[config.mk]
export PLATFORM = ihp-sg13g2
export DESIGN_NAME = rgbw_spi_master
export DESIGN_NICKNAME = d
export VERILOG_FILES = /design/src/rtl/rgbw_spi_master.sv
export SDC_FILE = /design/constraint.sdc
export NUM_CORES = 1
export LEC_CHECK = 0
export BUFFER_PORTS_ARGS = -buffer_cell sg13g2_buf_2
export CAP_MARGIN = 20
export CORE_MARGIN = 20
export CORE_UTILIZATION = 50
export CTS_CLUSTER_SIZE = 5
export DETAILED_ROUTE_END_ITERATION = 12
export PLACE_DENSITY = 0.82
export SLEW_MARGIN = 20
export SYNTH_ARGS = -nofsm -noshare
export SYNTH_HDL_FRONTEND = slang
export SYNTH_SLANG_ARGS = --single-unit
export TNS_END_PERCENT = 30
[constraint.sdc]
create_clock -name clk -period 1.4 [get_ports clk]
set_input_delay 0.07 -clock clk [delete_from_list [all_inputs] [get_ports clk]]
set_output_delay 0.07 -clock clk [all_outputs]
set_load 0.02 [all_outputs]
[src/rtl/rgbw_spi_master.sv]
`default_nettype none
// +--------------------------------------------------------------------------+
// | Module   : rgbw_spi_master                                               |
// | Purpose  : SPI mode-0 master that shifts one RGBW lamp command frame out |
// |            MSB first, byte 0 first, with cs active low and sck derived   |
// |            from an internal half-period divider. All outputs registered. |
// | Revision : 1.0 - initial release                                         |
// +--------------------------------------------------------------------------+
module rgbw_spi_master #(
  parameter int CLK_DIV = 4,  // sck half-period in clk cycles (1..255)
  parameter int N_BYTES = 7   // bytes per frame (1..15)
) (
  input  logic                   clk,
  input  logic                   reset,
  input  logic                   start,
  input  logic [8*N_BYTES-1:0]   frame,
  output logic                   busy,
  output logic                   done,
  output logic                   byte_sent,
  output logic                   sck,
  output logic                   mosi,
  output logic                   cs
);

  localparam int         FW        = 8 * N_BYTES;
  localparam logic [7:0] HALF_LAST = 8'(CLK_DIV - 1);
  localparam logic [3:0] BYTE_LAST = 4'(N_BYTES - 1);

  typedef enum logic [1:0] {
    IDLE = 2'd0,
    LOW  = 2'd1,
    HIGH = 2'd2,
    HOLD = 2'd3
  } state_t;

  state_t        state_q, state_d;
  logic [7:0]    half_q, half_d;
  logic [2:0]    bit_q, bit_d;
  logic [3:0]    byte_q, byte_d;
  logic [FW-1:0] shift_q, shift_d;
  logic          busy_q, busy_d;
  logic          done_q, done_d;
  logic          byte_sent_q, byte_sent_d;
  logic          sck_q, sck_d;
  logic          mosi_q, mosi_d;
  logic          cs_q, cs_d;
  logic          half_end;

  assign half_end = (half_q == HALF_LAST);

  // Next-state logic; outputs are derived from the next state so they come
  // out of flops aligned with the state they describe.
  always_comb begin
    state_d = state_q;
    bit_d   = bit_q;
    byte_d  = byte_q;
    shift_d = shift_q;

    case (state_q)
      IDLE: begin
        if (start) begin
          shift_d = frame;
          bit_d   = 3'd0;
          byte_d  = 4'd0;
          state_d = LOW;
        end
      end
      LOW: begin
        if (half_end) state_d = HIGH;
      end
      HIGH: begin
        if (half_end) begin
          shift_d = {shift_q[FW-2:0], 1'b0};
          bit_d   = bit_q + 3'd1;
          if (bit_q == 3'd7 && byte_q != BYTE_LAST) byte_d = byte_q + 4'd1;
          if (bit_q == 3'd7 && byte_q == BYTE_LAST) state_d = HOLD;
          else                                      state_d = LOW;
        end
      end
      HOLD: begin
        if (half_end) state_d = IDLE;
      end
      default: state_d = IDLE;
    endcase

    // Half-period counter restarts on every state change and rests in IDLE.
    if (state_d != state_q || state_q == IDLE) half_d = 8'd0;
    else                                       half_d = half_q + 8'd1;

    cs_d        = (state_d == IDLE);
    busy_d      = (state_d != IDLE);
    sck_d       = (state_d == HIGH);
    done_d      = (state_q == HOLD) && (state_d == IDLE);
    // Pulse lands on the final high cycle of the eighth bit of a byte.
    byte_sent_d = (state_d == HIGH) && (half_d == HALF_LAST) && (bit_d == 3'd7);

    // mosi only moves when sck goes (or stays) low: it tracks the shift MSB
    // in LOW/HIGH, freezes through HOLD and parks at 0 when idle.
    if (state_d == IDLE)      mosi_d = 1'b0;
    else if (state_d == HOLD) mosi_d = mosi_q;
    else                      mosi_d = shift_d[FW-1];
  end

  // State and output registers with synchronous active-low reset.
  always_ff @(posedge clk) begin
    if (!reset) begin
      state_q     <= IDLE;
      half_q      <= 8'd0;
      bit_q       <= 3'd0;
      byte_q      <= 4'd0;
      shift_q     <= '0;
      busy_q      <= 1'b0;
      done_q      <= 1'b0;
      byte_sent_q <= 1'b0;
      sck_q       <= 1'b0;
      mosi_q      <= 1'b0;
      cs_q        <= 1'b1;
    end else begin
      state_q     <= state_d;
      half_q      <= half_d;
      bit_q       <= bit_d;
      byte_q      <= byte_d;
      shift_q     <= shift_d;
      busy_q      <= busy_d;
      done_q      <= done_d;
      byte_sent_q <= byte_sent_d;
      sck_q       <= sck_d;
      mosi_q      <= mosi_d;
      cs_q        <= cs_d;
    end
  end

  assign busy      = busy_q;
  assign done      = done_q;
  assign byte_sent = byte_sent_q;
  assign sck       = sck_q;
  assign mosi      = mosi_q;
  assign cs        = cs_q;

endmodule
`default_nettype wire
[ihp-sg13g2_excerpts/config.mk]
# Some lines of ihp-sg13g2/config.mk
# The design's config.mk overrides what is set with ?=.
export DONT_USE_CELLS += \
sg13g2_lgcp_1 \
sg13g2_sighold \
sg13g2_slgcp_1 \
sg13g2_dfrbp_2
export MIN_ROUTING_LAYER    ?= Metal2
export MAX_ROUTING_LAYER    ?= Metal5
[ihp-sg13g2_excerpts/tech.lef]
# Some lines of ihp-sg13g2/lef/sg13g2_tech.lef
LAYER Metal2
  TYPE ROUTING ;
  DIRECTION VERTICAL ;
  PITCH 0.48 ;
  WIDTH 0.20 ;
END Metal2
LAYER Metal3
  TYPE ROUTING ;
  DIRECTION HORIZONTAL ;
  PITCH 0.42 ;
  WIDTH 0.20 ;
END Metal3
LAYER Metal4
  TYPE ROUTING ;
  DIRECTION VERTICAL ;
  PITCH 0.48 ;
  WIDTH 0.20 ;
END Metal4
LAYER Metal5
  TYPE ROUTING ;
  DIRECTION HORIZONTAL ;
  PITCH 0.42 ;
  WIDTH 0.20 ;
END Metal5
# Some lines of ihp-sg13g2/lef/sg13g2_stdcell.lef
SITE CoreSite
  CLASS CORE ;
  SIZE 0.48 BY 3.78 ;
END CoreSite
[ihp-sg13g2_excerpts/setRC.tcl]
# Some lines of ihp-sg13g2/setRC.tcl
# Resistance in kohm and capacitance in pF, per um of wire. Final timing uses extracted values instead.
set_layer_rc -layer Metal2 -resistance 2.53519E-03 -capacitance 1.69121E-04
set_layer_rc -layer Metal3 -resistance 1.54329E-03 -capacitance 1.82832E-04
set_layer_rc -layer Metal4 -resistance 6.31424E-04 -capacitance 1.66454E-04
set_layer_rc -layer Metal5 -resistance 6.84051E-04 -capacitance 8.57431E-05
set_wire_rc -signal -resistance 2.07259E-03 -capacitance 1.73072E-04
set_wire_rc -clock -resistance 2.48603E-03 -capacitance 1.44812E-04
[ihp-sg13g2_excerpts/cells.lib]
/* Excerpt of the cell library that the flow read, with its values unchanged. Cells: for some kinds
   of gate, the type with the most instances after synthesis. It also covers part of the worst setup
   path after synthesis. Some of that path's arcs have their delay table, with only the index points
   near the path's slews and loads. Of an arc's conditions, only those that set its delay on the
   path are kept. Everything else is left out. */
/* ihp-sg13g2/lib/sg13g2_stdcell_typ_1p20V_25C.lib */
library (sg13g2_stdcell_typ_1p20V_25C) {
  delay_model : table_lookup;
  capacitive_load_unit (1,pf);
  leakage_power_unit : "1pW";
  time_unit : "1ns";
  voltage_unit : "1V";
  nom_temperature : 25;
  nom_voltage : 1.2;
  operating_conditions (sg13g2_stdcell_typ_1p20V_25C) {
    process : 1;
    temperature : 25;
    voltage : 1.2;
  }
  lu_table_template (TIMING_DELAY_7x7ds1) {
    variable_1 : input_net_transition;
    variable_2 : total_output_net_capacitance;
  }
  cell (sg13g2_a21oi_1) {
    area : 9.072;
    cell_leakage_power : 114.477;
    pin (Y) {
      direction : "output";
      function : "!((A1*A2)+B1)";
    }
    pin (A1) {
      direction : "input";
      capacitance : 0.00301392;
    }
    pin (A2) {
      direction : "input";
      capacitance : 0.00304949;
    }
    pin (B1) {
      direction : "input";
      capacitance : 0.00287829;
    }
  }
  cell (sg13g2_a221oi_1) {
    area : 14.5152;
    pin (Y) {
      direction : "output";
      function : "!((A1*A2)+(B1*B2)+C1)";
      timing () {
        related_pin : "B1";
        timing_sense : negative_unate;
        timing_type : combinational;
        when : "(A1 * !A2 * B2 * !C1)";
        cell_rise (TIMING_DELAY_7x7ds1) {
          index_1 ("0.0186, 0.0966");
          index_2 ("0.001, 0.0234");
          values ( \
            "0.0954356, 0.296232", \
            "0.122105, 0.32595" \
          );
        }
      }
    }
    pin (A1) {
      direction : "input";
      capacitance : 0.00296655;
    }
    pin (A2) {
      direction : "input";
      capacitance : 0.00300247;
    }
    pin (B1) {
      direction : "input";
      capacitance : 0.00292453;
    }
    pin (B2) {
      direction : "input";
      capacitance : 0.00302059;
    }
    pin (C1) {
      direction : "input";
      capacitance : 0.0028559;
    }
  }
  cell (sg13g2_and4_1) {
    area : 14.5152;
    pin (X) {
      direction : "output";
      function : "(A*B*C*D)";
      timing () {
        related_pin : "D";
        timing_sense : positive_unate;
        timing_type : combinational;
        cell_rise (TIMING_DELAY_7x7ds1) {
          index_1 ("0.0966, 0.174");
          index_2 ("0.001, 0.0234, 0.039");
          values ( \
            "0.167619, 0.250848, 0.296248", \
            "0.188147, 0.272422, 0.317811" \
          );
        }
      }
    }
    pin (A) {
      direction : "input";
      capacitance : 0.00236977;
    }
    pin (B) {
      direction : "input";
      capacitance : 0.00249579;
    }
    pin (C) {
      direction : "input";
      capacitance : 0.00249119;
    }
    pin (D) {
      direction : "input";
      capacitance : 0.00249915;
    }
  }
  cell (sg13g2_buf_2) {
    area : 9.072;
    pin (X) {
      direction : "output";
      function : "A";
      timing () {
        related_pin : "A";
        timing_sense : positive_unate;
        timing_type : combinational;
        cell_rise (TIMING_DELAY_7x7ds1) {
          index_1 ("0.0186, 0.0966, 0.174");
          index_2 ("0.001, 0.0468");
          values ( \
            "0.0560683, 0.126202", \
            "0.0935084, 0.164723", \
            "0.117733, 0.190429" \
          );
        }
      }
    }
    pin (A) {
      direction : "input";
      capacitance : 0.00261926;
    }
  }
  cell (sg13g2_buf_4) {
    area : 14.5152;
    pin (X) {
      direction : "output";
      function : "A";
      timing () {
        related_pin : "A";
        timing_sense : positive_unate;
        timing_type : combinational;
        cell_fall (TIMING_DELAY_7x7ds1) {
          index_1 ("0.0186, 0.0966, 0.174");
          index_2 ("0.001, 0.0936, 0.156");
          values ( \
            "0.0624446, 0.126646, 0.162059", \
            "0.0998451, 0.165055, 0.200625", \
            "0.124525, 0.191821, 0.227359" \
          );
        }
      }
    }
    pin (A) {
      direction : "input";
      capacitance : 0.00370215;
    }
  }
  cell (sg13g2_dfrbpq_1) {
    area : 48.9888;
    cell_leakage_power : 510.516;
    pin (Q) {
      direction : "output";
      function : "IQ";
      timing () {
        related_pin : "CLK";
        timing_sense : non_unate;
        timing_type : rising_edge;
        cell_fall (TIMING_DELAY_7x7ds1) {
          index_1 ("0.0186, 0.0966, 0.174");
          index_2 ("0.001, 0.0234, 0.039");
          values ( \
            "0.154285, 0.209118, 0.243731", \
            "0.191894, 0.246853, 0.281603", \
            "0.217177, 0.272107, 0.306819" \
          );
        }
      }
    }
    pin (CLK) {
      direction : "input";
      capacitance : 0.00276968;
    }
    pin (D) {
      direction : "input";
      capacitance : 0.00141962;
    }
    pin (RESET_B) {
      direction : "input";
      capacitance : 0.00508666;
    }
    ff (IQ,IQN) {
      clear : "RESET_B'";
      clocked_on : "CLK";
      next_state : "D";
    }
  }
  cell (sg13g2_nand2_1) {
    area : 7.2576;
    cell_leakage_power : 81.2456;
    pin (Y) {
      direction : "output";
      function : "!(A*B)";
    }
    pin (A) {
      direction : "input";
      capacitance : 0.00288593;
    }
    pin (B) {
      direction : "input";
      capacitance : 0.00297812;
    }
  }
  cell (sg13g2_nor2_2) {
    area : 10.8864;
    pin (Y) {
      direction : "output";
      function : "!(A+B)";
      timing () {
        related_pin : "B";
        timing_sense : negative_unate;
        timing_type : combinational;
        cell_fall (TIMING_DELAY_7x7ds1) {
          index_1 ("0.0186, 0.0966");
          index_2 ("0.001, 0.0234");
          values ( \
            "0.0197571, 0.0476104", \
            "0.0386333, 0.0870498" \
          );
        }
      }
    }
    pin (A) {
      direction : "input";
      capacitance : 0.00580332;
    }
    pin (B) {
      direction : "input";
      capacitance : 0.00560432;
    }
  }
  cell (sg13g2_o21ai_1) {
    area : 9.072;
    pin (Y) {
      direction : "output";
      function : "!((A1+A2)*B1)";
      timing () {
        related_pin : "A1";
        timing_sense : negative_unate;
        timing_type : combinational;
        cell_fall (TIMING_DELAY_7x7ds1) {
          index_1 ("0.0966, 0.174");
          index_2 ("0.001, 0.0234");
          values ( \
            "0.0732122, 0.176555", \
            "0.089886, 0.206298" \
          );
        }
      }
    }
    pin (A1) {
      direction : "input";
      capacitance : 0.00337155;
    }
    pin (A2) {
      direction : "input";
      capacitance : 0.0033406;
    }
    pin (B1) {
      direction : "input";
      capacitance : 0.00320963;
    }
  }
}
# The excerpt's cells in the synthesized netlist

Instances and area:

| cell type                     | number | total area (um^2) |
|---|---|---|
| dfrbpq_1                      | 79     | 3,870.1 |
| nand2_1                       | 67     | 486.3 |
| a21oi_1                       | 57     | 517.1 |
| buf_2                         | 18     | 163.3 |
| o21ai_1                       | 10     | 90.7 |
| and4_1                        | 2      | 29.0 |
| a221oi_1                      | 1      | 14.5 |
| buf_4                         | 1      | 14.5 |
| nor2_2                        | 1      | 10.9 |
| types not in the excerpt (23) | 147    | 1,514.7 |
| total                         | 383    | 6,711.2 |

# Worst setup path after synthesis, arc by arc

No wires, ideal clock.

Kind: flip-flop to flip-flop
Clock arrival at the launching flip-flop: 0.0000 ns

Arc by arc:

| cell type | timing arc | transitions  | input transition (ns) | output load (pF) | arc delay (ns) | output arrival (ns) |
|---|---|---|---|---|---|---|
| dfrbpq_1  | CLK -> Q   | rise -> fall | 0.0000                | 0.0147           | 0.1788         | 0.1788 |
| nor4_2    | A -> Y     | fall -> rise | 0.0537                | 0.0056           | 0.1506         | 0.3294 |
| and4_1    | D -> X     | rise -> rise | 0.1133                | 0.0027           | 0.1782         | 0.5076 |
| buf_2     | A -> X     | rise -> rise | 0.0382                | 0.0264           | 0.1046         | 0.6122 |
| nor2_2    | B -> Y     | rise -> fall | 0.0649                | 0.0058           | 0.0395         | 0.6517 |
| buf_4     | A -> X     | fall -> fall | 0.0278                | 0.0275           | 0.0853         | 0.7370 |
| a221oi_1  | B1 -> Y    | fall -> rise | 0.0360                | 0.0065           | 0.1504         | 0.8874 |
| o21ai_1   | A1 -> Y    | rise -> fall | 0.1494                | 0.0014           | 0.0867         | 0.9742 |

Arrival: 0.9742 ns
Data required time: 1.2736 ns
Slack: 0.2994 ns

==> flow_metrics.py <==
metrics = {
    "run_status": {
        "outcome": "finished with violations",
        "violations": "fanout limit",
    },
    "die": {
        "die_x_um": 156,
        "fp.dieArea_um2": 24300,
        "core-area_um2": 12700,
        "ioPinCount": 65,
        "die_h_um": 156,
        "rows": 29,
        "taps": 0,
        "initial_core_util_pct": 52.9,
    },
    "pwr": {
        "leakagePower_nw": 285,
        "ir_worst_vdd_mv": 7.43,
        "p_per_area_nw_per_um2": 543,
    },
    "setup_path": {
        "r2r_start": "half_q[6]$_SDFF_PN0_",
        "rr_worst_depth": 7,
        "critical_path_required_ns": 1.59,
        "crit_fanout": 8,
        "start_kind": "flop",
        "critical_path_class": "flop to flop",
        "cp-end-kind": "flop",
        "arrival_ns": 1.53,
        "startpoint": "half_q[6]$_SDFF_PN0_",
    },
    "placement": {
        "place_inst": 544,
        "port_buffers": 64,
        "hpwlAfterDp_mm": 9.97,
        "place_congestion": 0.520,
    },
    "layout": {
        "nets": 680,
        "drive_above_1_share_pct": 15.0,
        "layout_common_cells": "79 x dfrbpq_1, 79 x tiehi, 69 x buf_2, 67 x nand2_1, 57 x a21oi_1",
        "n_antenna_cell": 0,
        "layoutNonFillerInstCount": 620,
        "area_growth_pct": 38.6,
        "fin_util_pct": 73.4,
        "nFillCells": 513,
    },
    "timing": {
        "drv_fanout": 1,
        "fmax_mhz": 745,
        "maxSlewViolCount": 0,
        "rsz0062_at_grt": "false",
        "post-route-period-util_pct": 95.9,
        "finClkSkew_ns": 0.00826,
        "fin_setup_tns_ns": 0,
        "final-hold-violation-count": 0,
        "post-route-min-period_ns": 1.34,
        "worst_pin_slew_ns": 0.311,
        "maxSlewHeadroom_pct": 87.6,
        "whs_ns": 0.0343,
        "setup_viol": 0,
    },
    "yosys": {
        "synth_warnings": 1,
        "syn-cell-area_um2": 6710,
        "synth.avg_cell_area_um2": 17.5,
        "synth_seq_cells": 79,
        "synth_top_area_share_pct": 57.7,
        "synthCells": 383,
        "ys.flop_type": "dfrbpq_1",
        "synthDistinctLibCells": 32,
        "seq_area_frac_synth_pct": 57.7,
        "synth.largest_area_cell": "dfrbpq_1",
        "synthTopCellsByArea": "dfrbpq_1 58%, a22oi_1 9.1%, a21oi_1 7.7%",
    },
    "clock_network": {
        "cts_buffer_depth": 2,
        "cts-root-buf": "buf_4",
        "clkLatencyLatePin_ns": 0.34,
        "cts_sinks": 79,
        "cts_made_buffers": 17,
        "cts_tree": "built",
        "clk_pin_slew_ns": 0.04,
        "cts-htree-levels": 4,
    },
    "global_routing": {
        "grt_usage_pct": 8.67,
        "grt-ovfl-total": 0,
        "grt_pass1_wl_mm": 23.7,
        "grt_start_max_net_pins": 17,
        "grt_pass1_vias": 3556,
        "antenna_found_initial": 0,
    },
    "detailed_routing": {
        "firstDrtPassIters": 5,
        "drtIter0Drc": 301,
        "antenna_left": 0,
        "drc": 0,
        "avgRoutedWirePerCell_um": 24.1,
        "drt-total-wl_mm": 14.9,
        "viasPerCell": 5.88,
        "vias": 3644,
    },
    "min_path": {
        "holdPathStages": 3,
        "hp-start": "reset",
        "hold_path_class": "input pin to flop",
    },
    "job": {
        "maxCapViolations": 0,
    },
}
==> final cells by class <==
class / instances / area [um2] / area share (%)
clock buffers: 17 / 392 / 4.21
clock inverters: 1 / 5.44 / 0.0585
inverters: 8 / 43.5 / 0.468
multi-input cells: 265 / 2520 / 27.1
flip-flops and latches: 79 / 3870 / 41.6
tie cells: 79 / 573 / 6.16
repair buffers: 171 / 1900 / 20.4
==> path summary, 6_finish.rpt <==
path	slack [ns]	to
setup / recovery	0.06	shift_q[22]$_SDFFE_PN0P_
hold / removal	0.03	sck$_SDFF_PN0_
hold reg to reg	0.30	mosi$_SDFFE_PP0N_
setup reg to reg	0.06	shift_q[22]$_SDFFE_PN0P_
==> report_power, final <==
group	internal, mW	switching (mW)
clock network	0.863	0.583
logic	0.204	0.195
registers	3.17	0.0362
total	4.24	0.815
==> per-stage QoR <==
stage          power [mW]  instance area (um2)  setup slack (ns)
2_1_floorplan        3.40                 7280             0.299
3_3_place_gp         3.51                 7980             0.124
3_5_place_dp         3.52                 7980            0.0791
4_1_cts              5.05                 9280            0.0604
5_1_grt              5.21                 9310           0.00772
6_report             5.06                 9310            0.0576
==> cells in the mapped netlist (all sizes together), types with 3 or more instances <==
cell type   n
xor2        4
buf        30
a22oi      56
xnor2       5
nand3       6
mux2        5
nor2b       3
a21oi      57
inv         8
o21ai      10
nor2       23
dfrbpq     79
nor4        5
nand2      67
nor3        3
and2        5
==> cells by family (layout without fill, tap and decap cells) <==
family / after synthesis / in the layout / share of synthesized area (%)
buffers and inverters: 38 / 197 / 4.73
multiplexers: 5 / 5 / 1.35
other: 1 / 79 / 0.108
AND/OR/NAND/NOR: 126 / 126 / 15.7
XOR/XNOR: 9 / 9 / 1.95
flip-flops: 79 / 79 / 57.7
AO/OA/AOI/OAI: 125 / 125 / 18.5
==> critical path, stage by stage, from the launching register on <==
cell and delay (ns):
dfrbpq_1 0.20, nor4_2 0.18, and4_2 0.24, buf_2 0.13, buf_8 0.10, buf_2 0.12
a22oi_1 0.08, a21oi_1 0.14
==> sequential cells by signal, indices dropped and copies added, names as in the netlist <==
signal,flops
shift_q,56
half_q,8
byte_q,4
bit_q,3
state_q,2
busy,1
byte_sent,1
cs,1
done,1
mosi,1
sck,1
==> repair_timing <==
item                                    4_1_cts  5_1_grt
resized for setup                             0        3
setup buffers                                 0        3
hold endpoints to repair                     55        0
hold buffers                                 55        0
endpoints found under the setup margin        0       24
==> per-layer routing <==
metal   wire length [um]  GRT usage (%)  share of wire (%)
Metal2              8450           24.9                 57
Metal3              5520           11.2                 37
Metal5                 0              0                  0
Metal4               949          0.266                6.4
No activity file was read; power rests on OpenSTA's default activity.
